File: config.mk
export PLATFORM = asap7
export DESIGN_NAME = nmcu_mem_arbiter
export DESIGN_NICKNAME = d
export VERILOG_FILES = /design/src/rtl/nmcu_pkg.sv /design/src/rtl/nmcu_id_fifo.sv /design/src/rtl/nmcu_mem_arbiter.sv
export SDC_FILE = /design/constraint.sdc
export NUM_CORES = 1
export LEC_CHECK = 0
export ABC_AREA = 1
export BUFFER_PORTS_ARGS = -buffer_cell BUFx3_ASAP7_75t_R
export CORE_MARGIN = 2
export CORE_UTILIZATION = 48
export CORNER = TC
export CTS_BUF_LIST = BUFx8_ASAP7_75t_R
export CTS_CLUSTER_DIAMETER = 40
export DETAILED_ROUTE_END_ITERATION = 10
export PLACE_DENSITY = 0.95
export SYNTH_ARGS = -nofsm -noshare
export SYNTH_HDL_FRONTEND = slang
export SYNTH_SLANG_ARGS = --single-unit
File: constraint.sdc
# times in ps, capacitances in fF
create_clock -name clk -period 920 [get_ports clk]
set_input_delay 92 -clock clk [delete_from_list [all_inputs] [get_ports clk]]
set_output_delay 92 -clock clk [all_outputs]
set_load 2 [all_outputs]
File: src/rtl/nmcu_pkg.sv
// Shared NMCU constants and types used by the memory arbiter slice.
package nmcu_pkg;

    localparam int unsigned ADDR_WIDTH       = 32;
    localparam int unsigned DATA_WIDTH       = 32;

    // Requesters sharing the cache_system port
    localparam int unsigned NMCU_NUM_MEM_REQ = 2;
    localparam int unsigned REQ_CU           = 0;
    localparam int unsigned REQ_ICN          = 1;

    typedef logic [$clog2(NMCU_NUM_MEM_REQ)-1:0] req_id_t;

    // Arbiter lock state: IDLE arbitrates freely, HOLD pins the stalled grant
    typedef enum logic {
        ARB_IDLE = 1'b0,
        ARB_HOLD = 1'b1
    } arb_state_e;

endpackage

File: src/rtl/nmcu_id_fifo.sv
// Synchronous FIFO of requester IDs; pointers carry an extra wrap bit for full/empty.
module nmcu_id_fifo #(
    parameter int unsigned WIDTH = 1,
    parameter int unsigned DEPTH = 4
) (
    input  logic                         clk,
    input  logic                         rst_n,
    input  logic                         push_i,
    input  logic [WIDTH-1:0]             wdata_i,
    input  logic                         pop_i,
    output logic [WIDTH-1:0]             rdata_o,
    output logic                         full_o,
    output logic                         empty_o,
    output logic [$clog2(DEPTH+1)-1:0]   count_o
);

    localparam int unsigned PW = $clog2(DEPTH) + 1;
    localparam int unsigned IW = (DEPTH > 1) ? $clog2(DEPTH) : 1;
    localparam int unsigned CW = $clog2(DEPTH + 1);

    logic [PW-1:0]    wr_ptr_q, wr_ptr_d;
    logic [PW-1:0]    rd_ptr_q, rd_ptr_d;
    logic [PW-1:0]    level;
    logic [IW-1:0]    wr_idx, rd_idx;
    logic             push_ok, pop_ok;
    logic [WIDTH-1:0] mem_q [DEPTH];

    // Storage index is the pointer without its wrap bit
    generate
        if (DEPTH > 1) begin : g_idx
            assign wr_idx = wr_ptr_q[IW-1:0];
            assign rd_idx = rd_ptr_q[IW-1:0];
        end else begin : g_idx_single
            assign wr_idx = '0;
            assign rd_idx = '0;
        end
    endgenerate

    assign level   = wr_ptr_q - rd_ptr_q;
    assign full_o  = (level == PW'(DEPTH));
    assign empty_o = (wr_ptr_q == rd_ptr_q);
    assign count_o = CW'(level);
    assign rdata_o = mem_q[rd_idx];
    assign push_ok = push_i & ~full_o;
    assign pop_ok  = pop_i & ~empty_o;

    // Pointer advance
    always_comb begin
        wr_ptr_d = wr_ptr_q;
        rd_ptr_d = rd_ptr_q;
        if (push_ok) wr_ptr_d = wr_ptr_q + PW'(1);
        if (pop_ok)  rd_ptr_d = rd_ptr_q + PW'(1);
    end

    // Pointer registers
    always_ff @(posedge clk) begin
        if (!rst_n) begin
            wr_ptr_q <= '0;
            rd_ptr_q <= '0;
        end else begin
            wr_ptr_q <= wr_ptr_d;
            rd_ptr_q <= rd_ptr_d;
        end
    end

    // ID storage, no reset needed since empty guards reads
    always_ff @(posedge clk) begin
        if (push_ok) mem_q[wr_idx] <= wdata_i;
    end

endmodule

File: src/rtl/nmcu_mem_arbiter.sv
// Round-robin arbiter sharing the cache_system port, with in-order response routing.
module nmcu_mem_arbiter #(
    parameter int unsigned NUM_REQ         = 2,
    parameter int unsigned ADDR_WIDTH      = nmcu_pkg::ADDR_WIDTH,
    parameter int unsigned DATA_WIDTH      = nmcu_pkg::DATA_WIDTH,
    parameter int unsigned MAX_OUTSTANDING = 4
) (
    input  logic                                  clk,
    input  logic                                  rst_n,
    input  logic [NUM_REQ-1:0]                    req_valid_i,
    output logic [NUM_REQ-1:0]                    req_ready_o,
    input  logic [NUM_REQ-1:0]                    req_we_i,
    input  logic [NUM_REQ*ADDR_WIDTH-1:0]         req_addr_i,
    input  logic [NUM_REQ*DATA_WIDTH-1:0]         req_wdata_i,
    output logic [NUM_REQ-1:0]                    resp_valid_o,
    output logic [DATA_WIDTH-1:0]                 resp_rdata_o,
    output logic                                  mem_req_valid_o,
    input  logic                                  mem_req_ready_i,
    output logic                                  mem_req_we_o,
    output logic [ADDR_WIDTH-1:0]                 mem_req_addr_o,
    output logic [DATA_WIDTH-1:0]                 mem_req_wdata_o,
    input  logic                                  mem_resp_valid_i,
    input  logic [DATA_WIDTH-1:0]                 mem_resp_rdata_i,
    output logic [$clog2(MAX_OUTSTANDING+1)-1:0]  outstanding_o,
    output logic                                  err_unexp_resp_o
);

    import nmcu_pkg::*;

    localparam int unsigned IDW = (NUM_REQ > 1) ? $clog2(NUM_REQ) : 1;

    arb_state_e             state_q, state_d;
    logic [IDW-1:0]         rr_ptr_q, rr_ptr_d;
    logic [IDW-1:0]         locked_idx_q, locked_idx_d;
    logic [IDW-1:0]         grant_idx, scan_off, head_id;
    logic                   grant_valid, scan_found;
    logic [2*NUM_REQ-1:0]   scan_dbl;
    logic [NUM_REQ-1:0]     scan_rot;
    logic                   fire, pop, fifo_full, fifo_empty;
    logic [NUM_REQ-1:0]     resp_valid_q, resp_valid_d;
    logic [DATA_WIDTH-1:0]  resp_rdata_q;
    logic                   err_q;

    // Index addition modulo NUM_REQ
    function automatic logic [IDW-1:0] wrap_add(input logic [IDW-1:0] a, input logic [IDW-1:0] b);
        logic [IDW:0] s;
        s = {1'b0, a} + {1'b0, b};
        if (s >= (IDW+1)'(NUM_REQ)) s = s - (IDW+1)'(NUM_REQ);
        return s[IDW-1:0];
    endfunction

    // Rotate valids so bit 0 is the rr_ptr requester, then find the first set bit
    assign scan_dbl = {req_valid_i, req_valid_i};
    assign scan_rot = scan_dbl[rr_ptr_q +: NUM_REQ];

    always_comb begin
        scan_found = 1'b0;
        scan_off   = '0;
        for (int i = 0; i < NUM_REQ; i++) begin
            if (!scan_found && scan_rot[i]) begin
                scan_found = 1'b1;
                scan_off   = IDW'(i);
            end
        end
    end

    // Grant selection and lock FSM next state
    always_comb begin
        state_d      = state_q;
        locked_idx_d = locked_idx_q;
        grant_idx    = wrap_add(rr_ptr_q, scan_off);
        grant_valid  = scan_found & ~fifo_full;
        if (state_q == ARB_HOLD) begin
            grant_idx   = locked_idx_q;
            grant_valid = req_valid_i[locked_idx_q] & ~fifo_full;
        end
        case (state_q)
            ARB_IDLE: begin
                if (grant_valid && !mem_req_ready_i) begin
                    state_d      = ARB_HOLD;
                    locked_idx_d = grant_idx;
                end
            end
            ARB_HOLD: begin
                if (!grant_valid || mem_req_ready_i) state_d = ARB_IDLE;
            end
            default: state_d = ARB_IDLE;
        endcase
    end

    // Zero-latency request path, forced quiet during reset
    always_comb begin
        mem_req_valid_o = rst_n & grant_valid;
        mem_req_we_o    = 1'b0;
        mem_req_addr_o  = '0;
        mem_req_wdata_o = '0;
        req_ready_o     = '0;
        if (rst_n) begin
            for (int i = 0; i < NUM_REQ; i++) begin
                if (IDW'(i) == grant_idx) begin
                    mem_req_we_o    = req_we_i[i];
                    mem_req_addr_o  = req_addr_i[i*ADDR_WIDTH +: ADDR_WIDTH];
                    mem_req_wdata_o = req_wdata_i[i*DATA_WIDTH +: DATA_WIDTH];
                    req_ready_o[i]  = grant_valid & mem_req_ready_i;
                end
            end
        end
    end

    assign fire = mem_req_valid_o & mem_req_ready_i;
    assign pop  = mem_resp_valid_i & ~fifo_empty;

    // Round-robin pointer moves past the requester just accepted
    always_comb begin
        rr_ptr_d = rr_ptr_q;
        if (fire) rr_ptr_d = wrap_add(grant_idx, IDW'(1));
    end

    // Response strobe goes to the requester at the FIFO head
    always_comb begin
        resp_valid_d = '0;
        if (pop) resp_valid_d = NUM_REQ'(1) << head_id;
    end

    // Arbiter state registers
    always_ff @(posedge clk) begin
        if (!rst_n) begin
            state_q      <= ARB_IDLE;
            rr_ptr_q     <= '0;
            locked_idx_q <= '0;
        end else begin
            state_q      <= state_d;
            rr_ptr_q     <= rr_ptr_d;
            locked_idx_q <= locked_idx_d;
        end
    end

    // Registered response outputs and sticky unexpected-response flag
    always_ff @(posedge clk) begin
        if (!rst_n) begin
            resp_valid_q <= '0;
            resp_rdata_q <= '0;
            err_q        <= 1'b0;
        end else begin
            resp_valid_q <= resp_valid_d;
            if (pop) resp_rdata_q <= mem_resp_rdata_i;
            if (mem_resp_valid_i && fifo_empty) err_q <= 1'b1;
        end
    end

    assign resp_valid_o     = resp_valid_q;
    assign resp_rdata_o     = resp_rdata_q;
    assign err_unexp_resp_o = err_q;

    // In-order record of which requester owns each outstanding request
    nmcu_id_fifo #(
        .WIDTH (IDW),
        .DEPTH (MAX_OUTSTANDING)
    ) u_id_fifo (
        .clk     (clk),
        .rst_n   (rst_n),
        .push_i  (fire),
        .wdata_i (grant_idx),
        .pop_i   (pop),
        .rdata_o (head_id),
        .full_o  (fifo_full),
        .empty_o (fifo_empty),
        .count_o (outstanding_o)
    );

    // A locked requester must keep its request up until accepted
    a_hold_valid_stable: assert property (@(posedge clk) disable iff (!rst_n)
        (state_q == ARB_HOLD) |-> req_valid_i[locked_idx_q]);

endmodule

File: asap7_excerpts/config.mk
# Some lines of asap7/config.mk
# A value set with ?= is a default, which the design's own settings replace.
export DONT_USE_CELLS          = *x1p*_ASAP7* *xp*_ASAP7*
export DONT_USE_CELLS          += SDF* ICG*
export PLACE_DENSITY ?= 0.60
export MIN_ROUTING_LAYER       ?= M2
export MIN_CLK_ROUTING_LAYER   ?= M4
export MAX_ROUTING_LAYER       ?= M7
File: asap7_excerpts/tech.lef
# Some lines of asap7/lef/asap7_tech_1x_201209.lef
LAYER M2
  TYPE ROUTING ;
  DIRECTION HORIZONTAL ;
  WIDTH 0.018 ;
  PITCH 0.045 0.036 ;
END M2
LAYER M3
  TYPE ROUTING ;
  DIRECTION VERTICAL ;
  PITCH 0.036 ;
  WIDTH 0.018 ;
END M3
LAYER M4
  TYPE ROUTING ;
  DIRECTION HORIZONTAL ;
  PITCH 0.048 ;
  WIDTH 0.024 ;
END M4
LAYER M5
  TYPE ROUTING ;
  DIRECTION VERTICAL ;
  PITCH 0.048 ;
  WIDTH 0.024 ;
END M5
LAYER M6
  TYPE ROUTING ;
  DIRECTION HORIZONTAL ;
  PITCH 0.064 ;
  WIDTH 0.032 ;
END M6
LAYER M7
  TYPE ROUTING ;
  DIRECTION VERTICAL ;
  PITCH 0.064 ;
  WIDTH 0.032 ;
  TYPE ROUTING ;
  DIRECTION VERTICAL ;
END M7
# Some lines of asap7/lef/asap7sc7p5t_28_R_1x_220121a.lef
SITE asap7sc7p5t
  CLASS CORE ;
  SIZE 0.054 BY 0.270 ;
END asap7sc7p5t
File: asap7_excerpts/setRC.tcl
# Some lines of asap7/setRC.tcl
# kohm/um and fF/um, for estimates until the routed wires are extracted.
set_layer_rc -layer M2 -resistance 4.62311E-02 -capacitance 1.84542E-01
set_layer_rc -layer M3 -resistance 3.63251E-02 -capacitance 1.53955E-01
set_layer_rc -layer M4 -resistance 2.03083E-02 -capacitance 1.89434E-01
set_layer_rc -layer M5 -resistance 1.93005E-02 -capacitance 1.71593E-01
set_layer_rc -layer M6 -resistance 1.18619E-02 -capacitance 1.76146E-01
set_layer_rc -layer M7 -resistance 1.25311E-02 -capacitance 1.47030E-01
set_wire_rc -signal -resistance 3.23151E-02 -capacitance 1.73323E-01
set_wire_rc -clock -resistance 5.13971E-02 -capacitance 1.44549E-01
File: asap7_excerpts/cells.lib
/* Excerpt of the cell library that the flow read, with its values unchanged. It holds, for a
   selection of cell families, the type with the most total area after synthesis (run 1). Some cells
   of the worst setup path after synthesis (run 1) are included. Delay tables are given for some
   arcs of that path, cut to the rows and columns near its slews and loads. Of an arc's conditions,
   only those that set its delay on the path are kept. The other tables are samples, cut to their
   first index points. All files have the units and conditions of the first. Everything else is left
   out. */
/* asap7/lib/NLDM/asap7sc7p5t_AO_RVT_TT_nldm_211120.lib.gz */
library (asap7sc7p5t_AO_RVT_TT_nldm_211120) {
  delay_model : table_lookup;
  capacitive_load_unit (1,ff);
  leakage_power_unit : "1pW";
  time_unit : "1ps";
  voltage_unit : "1V";
  input_threshold_pct_fall : 50;
  input_threshold_pct_rise : 50;
  nom_temperature : 25;
  nom_voltage : 0.7;
  output_threshold_pct_fall : 50;
  output_threshold_pct_rise : 50;
  slew_lower_threshold_pct_fall : 10;
  slew_lower_threshold_pct_rise : 10;
  slew_upper_threshold_pct_fall : 90;
  slew_upper_threshold_pct_rise : 90;
  operating_conditions (PVT_0P7V_25C) {
    process : 1;
    temperature : 25;
    voltage : 0.7;
  }
  lu_table_template (delay_template_7x7_x1) {
    variable_1 : input_net_transition;
    variable_2 : total_output_net_capacitance;
  }
  cell (AOI21x1_ASAP7_75t_R) {
    area : 0.11664;
    pin (Y) {
      direction : output;
      function : "(!A1 * !B) + (!A2 * !B)";
      max_capacitance : 23.04;
      timing () {
        related_pin : "A1";
        timing_sense : negative_unate;
        timing_type : combinational;
        cell_fall (delay_template_7x7_x1) {
          index_1 ("20, 40, 80");
          index_2 ("1.44, 2.88");
          values ( \
            "14.8763, 19.2206", \
            "19.3821, 25.0564", \
            "25.2465, 32.6864" \
          );
        }
      }
    }
    pin (A1) {
      direction : input;
      capacitance : 1.11252;
    }
    pin (A2) {
      direction : input;
      capacitance : 0.963289;
    }
    pin (B) {
      direction : input;
      capacitance : 1.13437;
    }
  }
}
/* asap7/lib/NLDM/asap7sc7p5t_INVBUF_RVT_TT_nldm_220122.lib.gz */
library (asap7sc7p5t_INVBUF_RVT_TT_nldm_211120) {
  cell (INVx1_ASAP7_75t_R) {
    area : 0.04374;
    leakage_power () {
      value : 51.1588;
    }
    pin (Y) {
      direction : output;
      function : "!A";
      max_capacitance : 46.08;
    }
    pin (A) {
      direction : input;
      capacitance : 0.619928;
    }
  }
}
/* asap7/lib/NLDM/asap7sc7p5t_OA_RVT_TT_nldm_211120.lib.gz */
library (asap7sc7p5t_OA_RVT_TT_nldm_211120) {
  power_lut_template (power_template_7x7_x1) {
    variable_1 : input_transition_time;
    variable_2 : total_output_net_capacitance;
  }
  cell (OA21x2_ASAP7_75t_R) {
    area : 0.10206;
    leakage_power () {
      value : 177.822;
    }
    pin (Y) {
      direction : output;
      function : "(A1 * B) + (A2 * B)";
      max_capacitance : 92.16;
      internal_power () {
        related_pin : "B";
        when : "(!A1 * A2)";
        rise_power (power_template_7x7_x1) {
          index_1 ("5, 10, 20");
          index_2 ("1.44, 2.88, 5.76");
          values ( \
            "0.171632, 0.179926, 0.188341", \
            "0.167973, 0.176017, 0.184647", \
            "0.163838, 0.167562, 0.176935" \
          );
        }
      }
    }
    pin (A1) {
      direction : input;
      capacitance : 0.554684;
    }
    pin (A2) {
      direction : input;
      capacitance : 0.584891;
    }
    pin (B) {
      direction : input;
      capacitance : 0.572654;
    }
  }
}
/* asap7/lib/NLDM/asap7sc7p5t_SEQ_RVT_TT_nldm_220123.lib */
library (asap7sc7p5t_SEQ_RVT_TT_nldm_220123) {
  lu_table_template (delay_template_7x7) {
    variable_1 : input_net_transition;
    variable_2 : total_output_net_capacitance;
  }
  power_lut_template (passive_power_template_7x1) {
    variable_1 : input_transition_time;
  }
  cell (DFFHQNx1_ASAP7_75t_R) {
    area : 0.2916;
    leakage_power () {
      value : 229.737;
    }
    pin (QN) {
      direction : output;
      function : "IQN";
      max_capacitance : 46.08;
      timing () {
        related_pin : "CLK";
        timing_sense : non_unate;
        timing_type : rising_edge;
        cell_rise (delay_template_7x7) {
          index_1 ("5, 10");
          index_2 ("1.44, 2.88, 5.76");
          values ( \
            "51.7585, 59.6949, 73.0025", \
            "53.4897, 61.4278, 74.7336" \
          );
        }
      }
    }
    pin (CLK) {
      direction : input;
      capacitance : 0.474736;
      internal_power () {
        when : "(!D * !QN)";
        fall_power (passive_power_template_7x1) {
          index_1 ("5, 10, 20");
          values ( \
            "0.573837, 0.570405, 0.564506" \
          );
        }
      }
    }
    pin (D) {
      direction : input;
      capacitance : 0.558822;
    }
    ff (IQN,IQNN) {
      clocked_on : "CLK";
      next_state : "!D";
    }
  }
}
/* asap7/lib/NLDM/asap7sc7p5t_SIMPLE_RVT_TT_nldm_211120.lib.gz */
library (asap7sc7p5t_SIMPLE_RVT_TT_nldm_211120) {
  lu_table_template (delay_template_7x7_x1) {
    variable_1 : input_net_transition;
    variable_2 : total_output_net_capacitance;
  }
  cell (FAx1_ASAP7_75t_R) {
    area : 0.20412;
    pin (CON) {
      direction : output;
      function : "(!A * !B) + (!A * !CI) + (!B * !CI)";
      max_capacitance : 46.08;
      timing () {
        related_pin : "CI";
        timing_sense : negative_unate;
        timing_type : combinational;
        when : "(A * !B)";
        cell_fall (delay_template_7x7_x1) {
          index_1 ("20, 40");
          index_2 ("1.44, 2.88");
          values ( \
            "23.1991, 31.6901", \
            "29.6789, 38.1638" \
          );
        }
      }
    }
    pin (SN) {
      direction : output;
      function : "(A * B * !CI) + (A * !B * CI) + (!A * B * CI) + (!A * !B * !CI)";
      max_capacitance : 46.08;
    }
    pin (A) {
      direction : input;
      capacitance : 1.82696;
    }
    pin (B) {
      direction : input;
      capacitance : 1.99671;
    }
    pin (CI) {
      direction : input;
      capacitance : 1.49446;
    }
  }
  cell (NAND2x1_ASAP7_75t_R) {
    area : 0.08748;
    pin (Y) {
      direction : output;
      function : "(!A) + (!B)";
      max_capacitance : 46.08;
      timing () {
        related_pin : "B";
        timing_sense : negative_unate;
        timing_type : combinational;
        cell_rise (delay_template_7x7_x1) {
          index_1 ("10, 20, 40, 80");
          index_2 ("0.72, 1.44, 2.88, 5.76");
          values ( \
            "10.162, 13.1686, 19.0423, 30.5922", \
            "13.3084, 16.7799, 22.6515, 34.1504", \
            "17.7759, 22.5123, 29.8862, 41.8162", \
            "24.1527, 30.6965, 40.686, 55.8825" \
          );
        }
      }
    }
    pin (A) {
      direction : input;
      capacitance : 0.990183;
    }
    pin (B) {
      direction : input;
      capacitance : 0.990331;
    }
  }
  cell (NOR2x1_ASAP7_75t_R) {
    area : 0.08748;
    pin (Y) {
      direction : output;
      function : "(!A * !B)";
      max_capacitance : 46.08;
      timing () {
        related_pin : "B";
        timing_sense : negative_unate;
        timing_type : combinational;
        cell_fall (delay_template_7x7_x1) {
          index_1 ("40, 80, 160");
          index_2 ("1.44, 2.88");
          values ( \
            "19.5744, 26.2043", \
            "25.9605, 35.1044", \
            "34.8514, 47.2917" \
          );
        }
      }
    }
    pin (A) {
      direction : input;
      capacitance : 1.00136;
    }
    pin (B) {
      direction : input;
      capacitance : 1.01718;
    }
  }
}
The excerpt's cells in the synthesized netlist (run 1)
{ "synth_cells_by_type": {"columns": ["cell", "count", "area_um2"], "rows": [
  ["OA21x2", 199, 20.310],
  ["DFFHQNx1", 50, 14.580],
  ["INVx1", 61, 2.668],
  ["NAND2x1", 13, 1.137],
  ["NOR2x1", 12, 1.050],
  ["AOI21x1", 4, 0.467],
  ["FAx1", 1, 0.204],
  ["types not in the excerpt (13)", 76, 8.019],
  ["total", 416, 48.435]
]} }

Cell delays on the worst setup path before layout (run 1)
No wires, ideal clock.
{ "synth_path_start": {"path_kind": "register -> output", "launch_clk_at_ps": 0.0} }
{ "synth_arcs": {"columns": ["cell", "pins", "edges", "in_slew_ps", "output_load_fF", "arc_delay_ps", "out_arrival_ps"], "rows": [
  ["DFFHQNx1", "CLK to QN", "rise to rise", 0.0, 4.79, 66.8, 66.8],
  ["INVx1", "A to Y", "rise to fall", 52.8, 2.10, 23.2, 90.0],
  ["NAND2x1", "B to Y", "fall to rise", 26.0, 1.49, 18.7, 108.7],
  ["FAx1", "CI to CON", "rise to fall", 20.8, 1.58, 24.3, 133.1],
  ["FAx1", "CON to SN", "fall to rise", 38.4, 0.62, 20.5, 153.6],
  ["INVx1", "A to Y", "rise to fall", 38.6, 3.93, 28.0, 181.6],
  ["NOR2x2", "A to Y", "fall to rise", 33.6, 2.86, 19.1, 200.7],
  ["AOI21x1", "A1 to Y", "rise to fall", 20.8, 2.87, 19.4, 220.1],
  ["NAND3x1", "A to Y", "fall to rise", 24.9, 7.79, 45.5, 265.6],
  ["NOR2x1", "B to Y", "rise to fall", 81.1, 2.00, 29.7, 295.3]
]} }
{ "synth_path_end": {"arrival_ps": 295.3, "t_required_ps": 828.0, "path_slack_ps": 532.7} }

==> results of run 1 <==
[flip-flops by register name (all words and copies together), names as in the netlist, named ones only]
name	count
err_unexp_resp_o	1
resp_rdata_o	32
u_id_fifo.rd_ptr_q	3
state_q	1
u_id_fifo.wr_ptr_q	3
locked_idx_q	1
rr_ptr_q	1
resp_valid_o	2
u_id_fifo.mem_q	4
[cell type report]
cell class / count / area (um^2)
Inverter: 62 / 2.77
Clock buffer: 5 / 0.875
Fill cell: 515 / 24.0
Tap cell: 72 / 2.10
Clock inverter: 3 / 0.510
Timing Repair Buffer: 276 / 24.1
Multi-Input combinational cell: 270 / 28.1
Sequential cell: 50 / 14.6
[cells in the final DEF (no fill, tap or decap), drive strengths merged]
cell / Yosys / layout
DFFHQN: 50 / 50
AND3: 6 / 6
AND2: 2 / 2
OA22: 1 / 1
AO21: 6 / 6
FA: 1 / 1
AOI21: 4 / 4
NAND3: 4 / 4
NAND2: 13 / 13
XOR2: 5 / 5
NOR2: 14 / 14
OR3: 3 / 3
CKINVDC: 0 / 1
INV: 62 / 64
BUF: 34 / 281
OA21: 199 / 199
OAI21: 11 / 11
NOR3: 1 / 1
[Yosys cell counts, drive strengths merged]
cell type    n
OA21       199
INV         62
DFFHQN      50
BUF         34
NOR2        14
NAND2       13
OAI21       11
AND3         6
AO21         6
XOR2         5
AOI21        4
NAND3        4
OR3          3
AND2         2
FA           1
NOR3         1
OA22         1
[power by group through the flow]
stage	Combinational, mW	Clock, mW	Sequential [mW]
2_1_floorplan	0.119	0	0.104
3_3_place_gp	0.172	0	0.105
3_5_place_dp	0.174	0	0.105
4_1_cts	0.174	0.0448	0.102
5_1_grt	0.181	0.0467	0.103
6_report	0.173	0.0446	0.102
[worst max-delay path by stage]
stage,from,end
after CTS,u_id_fifo.rd_ptr_q[0],req_ready_o[0]
final,u_id_fifo.rd_ptr_q[0],req_ready_o[0]
after global routing,u_id_fifo.rd_ptr_q[0],req_ready_o[0]
after global placement,rst_n,req_ready_o[0]
after detailed placement,rst_n,req_ready_o[0]
after floorplan,u_id_fifo.rd_ptr_q[0],req_ready_o[0]
[cells by family after synthesis]
logic type / after synthesis / synth area share, %
AO/OA/AOI/OAI: 221 / 46.9
XOR/XNOR: 5 / 1.66
adder cells (fa/ha/maj): 1 / 0.421
buffers and inverters: 96 / 11.9
flip-flops: 50 / 30.1
AND/OR/NAND/NOR: 43 / 9.03
[metal layers]
layer	part of all wire (%)	global-route usage, %	vias to the layer above	wire [um]
M7	0	0	-	0
M6	0	0	0	0
M5	12	6.78	2	221
M4	19	8.85	174	365
M3	42	20.4	439	801
M2	27	18.4	2425	522
M1	-	-	1882	-
[stage by stage]
step | setup slack [ps] | instances | hold slack (ps) | area [um^2] | utilization [%]
2_1_floorplan | 533 | 416 | 59.5 | 48.4 | -
3_3_place_gp | 456 | 730 | 60.9 | 71.7 | 73.8
3_5_place_dp | 450 | 730 | 61.7 | 71.7 | 73.8
4_1_cts | 432 | 738 | 61.7 | 73.1 | 75.3
5_1_grt | 414 | 738 | 63.7 | 73.1 | 75.3
6_report | 430 | 738 | 61.6 | 73.1 | 75.3
==> results.cfg, run 1 <==
[run_status]
outcome = finished clean

[drt]
wl_per_cell_um = 2.59
vias = 4922
drt-initial-drc-count = 77
wl_um = 1910
route.detailed.drc = 0
antenna_left = 0
dr.pass1.iters = 3
vias_per_cell = 6.67

[sta]
setup_viol = 0
finalHoldViolations = 0
setup_tns_ps = 0
slew_violations = 0
worstMarginPinSlew_ps = 265
min_period_ps = 490
clock_skew_ps = 2.97
period_share_pct = 53.3
max_freq_mhz = 2040
slew-limit-headroom_pct = 17.1
rsz0062_at_grt = false

[critical_path]
cp_common_cell = INVx1
crit_chain = INVx1 -> NAND2x1 -> FAx1 -> INVx1 -> NOR2x2 -> AOI21x1 -> NAND3x1 -> NOR2x1 -> BUFx3
required_ps = 828
crit_type = register to output port
r2r_slack_ps = 507
cpPeakStageDelay_ps = 76
end_kind = output port
worst-path-buf-inv = 3
crit_arrival_ps = 398
ff2ff_path_depth = 9
path_depth = 9
cpMaxStageDelayCell = DFFHQNx1
critPathMaxFanout = 8
rr_startpoint = u_id_fifo.rd_ptr_q[0]
r2r-end = resp_rdata_o[8]
crit_family = simple AND/OR/NAND/NOR gates
start_kind = register

[pwr]
peakVddDrop_mv = 1.83
power_leakage_nw = 72.9
internal-power_mw = 0.206
total_power_mw = 0.320
switchingPower_mw = 0.114
pwr-share-comb_pct = 54.2
power_frac_seq_pct = 31.9
netSwitchingFraction_pct = 35.6
pwr_density_cell_nw_per_um2 = 4380
clock_power_share_pct = 13.9

[placement]
place.gp.congestion = 0.571
placement.io_buffers = 273
hpwl_um = 1630

[grt]
grt_pass1_vias = 4542
grtUsageTotal_pct = 11.0
grt-ovfl-total = 0
grt_pass1_wl_um = 2680
grt_max_degree = 70

[worst_hold_path]
timing.hold.worst_endpoint = u_id_fifo.wr_ptr_q[2]
min_from = u_id_fifo.wr_ptr_q[2]
hold_depth = 1
hold_class = register to register

[clock_tree]
cts_resized = 0
clkSinkCount = 50
cts_setup_buffers = 0
holdBufCountCts = 0
clk_pin_slew_ps = 19
numCtsBuffers = 5
cts-root-buf = BUFx8
htree_levels = 2
clk_latency_ps = 50
tritoncts = built
clockBufferDepth = 2

[synth]
synth_seq_area_share_pct = 30.1
ys_ff_latch = 50
yosysWarnings = 1
synth.area.top_cells = OA21x2 42%, DFFHQNx1 30%, INVx1 5.5%, BUFx2 4.1%, OAI21x1 2.6%
synth_area_leader_cell = OA21x2
ys_types = 20
syn_area_per_cell_um2 = 0.116
synth_cells = 416
synth.top_cell.area_share_pct = 41.9
syn_nets = 585
synth.cell_area_um2 = 48.4

[floorplanning]
die_w_um = 14.0
dieHeight_um = 14.0
fp-row-count = 36
die_area_um2 = 197
core_area_um2 = 97.1
start_util_pct = 49.9
io_pins = 274

[run]
maxCapViolations = 0

[final_layout]
num-nets-final = 834
diodes = 0
syn2layout_area_growth_pct = 50.9
drive_gt1_share_pct = 74.5
Power figures use the tool's default switching activity.
==> run 2, diff against run 1 <==
ABC_AREA = 0   (was 1)
CORE_UTILIZATION = 45   (was 48)
PLACE_DENSITY = 0.92   (was 0.95)
clock period = 460 ps   (was 920 ps; I/O delays follow)
==> run 2 against run 1 <==
Non-clock buffer count is 3 higher. Global-route usage down 0.95 points. Routed wire length shrank 1.9%. Core utilization fell by 6.3 points. Synthesized area rose by 7.0%. Worst hold slack worse by 30 ps. Clock skew rose by 0.35 ps. Die area increased by 10%. Power grew 140%. Worst setup slack worse by 390 ps. Largest cell class unchanged. Via count increased by 2.6%. Largest power group unchanged.
==> results.cfg, run 2 <==
[drt]
dr_wl_m3_um = 788
antenna_left = 0
m2_length_um = 480
route.detailed.drc = 0
wl_um = 1880
dr.pass1.iters = 4
drt-initial-drc-count = 94
vias = 5051
wl_per_cell_um = 2.36
wl_m4_um = 267
vias_per_cell = 6.37

[final_layout]
num-nets-final = 883
syn2layout_area_growth_pct = 49.0
diodes = 0
largest_reg_flops = 32
nFillCells = 577
drive_gt1_share_pct = 80.1
stdcell_count = 793
mostFrequentLayoutCells = 277 x BUFx3, 137 x AND2x2, 70 x OA21x2
final_common_cell = BUFx3
finalInstanceArea_um2 = 77.3

[placement]
hpwl_um = 1610
place.gp.congestion = 0.596
dp_cells = 785
post_dp_cell_area_um2 = 75.8
placement.io_buffers = 273

[synth]
synth_area_leader_cell = DFFHQNx1
synth_seq_area_share_pct = 28.1
synth.area.top_cells = DFFHQNx1 28%, AND2x2 23%, OA21x2 14%, OA211x2 8.3%, OR2x2 5.6%
async_flop_share_pct = 0
synth_cells = 464
synth.cell_area_um2 = 51.8
yosysWarnings = 1
ys_types = 29
synth.top_cell.area_share_pct = 28.1
synth_ff_type = DFFHQNx1
syn_area_per_cell_um2 = 0.112
ys_ff_latch = 50
syn_nets = 633
synthTopCellsByCount = 137 x AND2x2, 70 x OA21x2, 50 x DFFHQNx1, 50 x INVx1, 37 x OA211x2
synth_most_common_cell = AND2x2

[run]
maxCapViolations = 0

[critical_path]
crit_family = simple AND/OR/NAND/NOR gates
critPathMaxFanout = 7
crit_chain = INVx1 -> NAND2x1 -> FAx1 -> BUFx3 -> NAND2x1 -> OA211x2 -> AND4x2 -> BUFx3
end_kind = output port
worst-path-buf-inv = 3
rr_startpoint = u_id_fifo.rd_ptr_q[0]
required_ps = 414
cpPeakStageDelay_ps = 69
start_kind = register
r2r-end = resp_valid_o[1]
ff2ff_path_depth = 8
r2r_slack_ps = 91
crit_type = register to output port
crit_arrival_ps = 374
cpMaxStageDelayCell = DFFHQNx1

[grt]
grtUsageTotal_pct = 10.0
grt_max_degree = 90
grt_pass1_wl_um = 2720
grt_pass1_vias = 4910
grt-ovfl-total = 0

[sta]
slew-limit-headroom_pct = 30.4
period_share_pct = 91.2
worstMarginPinSlew_ps = 223
fin_hold_ws_ps = 31.5
setup_viol = 0
slew_violations = 0
rsz0062_at_grt = false
clock_skew_ps = 3.32
max_freq_mhz = 2380
finalHoldViolations = 0
setup_tns_ps = 0
min_period_ps = 420

[run_status]
outcome = finished clean

[floorplanning]
core_area_um2 = 112
fp-row-count = 39
dieHeight_um = 14.7
start_util_pct = 46.3
die_w_um = 14.7
die_area_um2 = 217
io_pins = 274

[clock_tree]
cts_resized = 0
numCtsBuffers = 5
holdBufCountCts = 0
clk_pin_slew_ps = 19
htree_levels = 2
cts_setup_buffers = 0
cts-root-buf = BUFx8
clockBufferDepth = 2
clk_latency_ps = 50
tritoncts = built
clkSinkCount = 50

[worst_hold_path]
timing.hold.worst_endpoint = state_q
hold_depth = 3
hold_class = input port to register
min_from = mem_req_ready_i

[pwr]
pwr_density_cell_nw_per_um2 = 10000
peakVddDrop_mv = 5.43
power_leakage_nw = 82.3
run 2: stage by stage:
stage | power (mW) | setup WS (ps) | util (%)
floorplan | 0.537 | 86.2 | -
global placement | 0.683 | 102 | 67.7
detailed placement | 0.690 | 97.1 | 67.7
CTS | 0.779 | 40.8 | 69.0
global route | 0.802 | 27.1 | 69.0
finish | 0.773 | 40.3 | 69.0
run 2: cell families (layout without fill, tap and decap cells):
group / Yosys count / count (layout) / synth area share, %
simple gates: 198 / 198 / 34.1
flops: 50 / 50 / 28.1
xor+xnor: 5 / 5 / 1.63
fa+ha+maj: 1 / 1 / 0.394
buf+inv: 86 / 337 / 9.65
compound gates: 124 / 124 / 26.1
run 2: how the worst max path moves through the flow:
stage | startpoint | slack, ps | cells past startpoint | endpoint
global placement | u_id_fifo.rd_ptr_q[0] | 102 | 8 | req_ready_o[0]
global route | u_id_fifo.rd_ptr_q[0] | 27 | 8 | req_ready_o[0]
detailed placement | u_id_fifo.rd_ptr_q[0] | 97 | 8 | req_ready_o[0]
finish | u_id_fifo.rd_ptr_q[0] | 40 | 8 | req_ready_o[0]
CTS | u_id_fifo.rd_ptr_q[0] | 41 | 8 | req_ready_o[0]
floorplan | u_id_fifo.rd_ptr_q[0] | 86 | 7 | req_ready_o[0]
run 2: layout make-up:
class,count,area (um^2),area share (%)
Multi-Input combinational cell,328,32.3,41.8
Timing Repair Buffer,279,24.5,31.7
Sequential cell,50,14.6,18.9
Tap cell,78,2.27,2.94
Inverter,50,2.19,2.83
Clock buffer,6,1.05,1.36
Clock inverter,2,0.394,0.509
run 2: per-layer routing:
layer | vias up | track usage, % | share of wire (%)
M3 | 400 | 18.4 | 42
M1 | 1995 | - | -
M4 | 220 | 7.10 | 14
M5 | 2 | 9.84 | 18
M2 | 2432 | 14.8 | 26
M6 | 2 | 0 | 0
M7 | - | 0 | 0
run 2: tightest hold or removal path, stage by stage:
cell	delay (ps)
BUFx3	20
INVx1	12
AND3x1	17
run 2: power by group:
part / internal [mW] / switching [mW]
logic: 0.253 / 0.198
registers: 0.211 / 0.0191
clock network: 0.0470 / 0.0450
total: 0.511 / 0.262
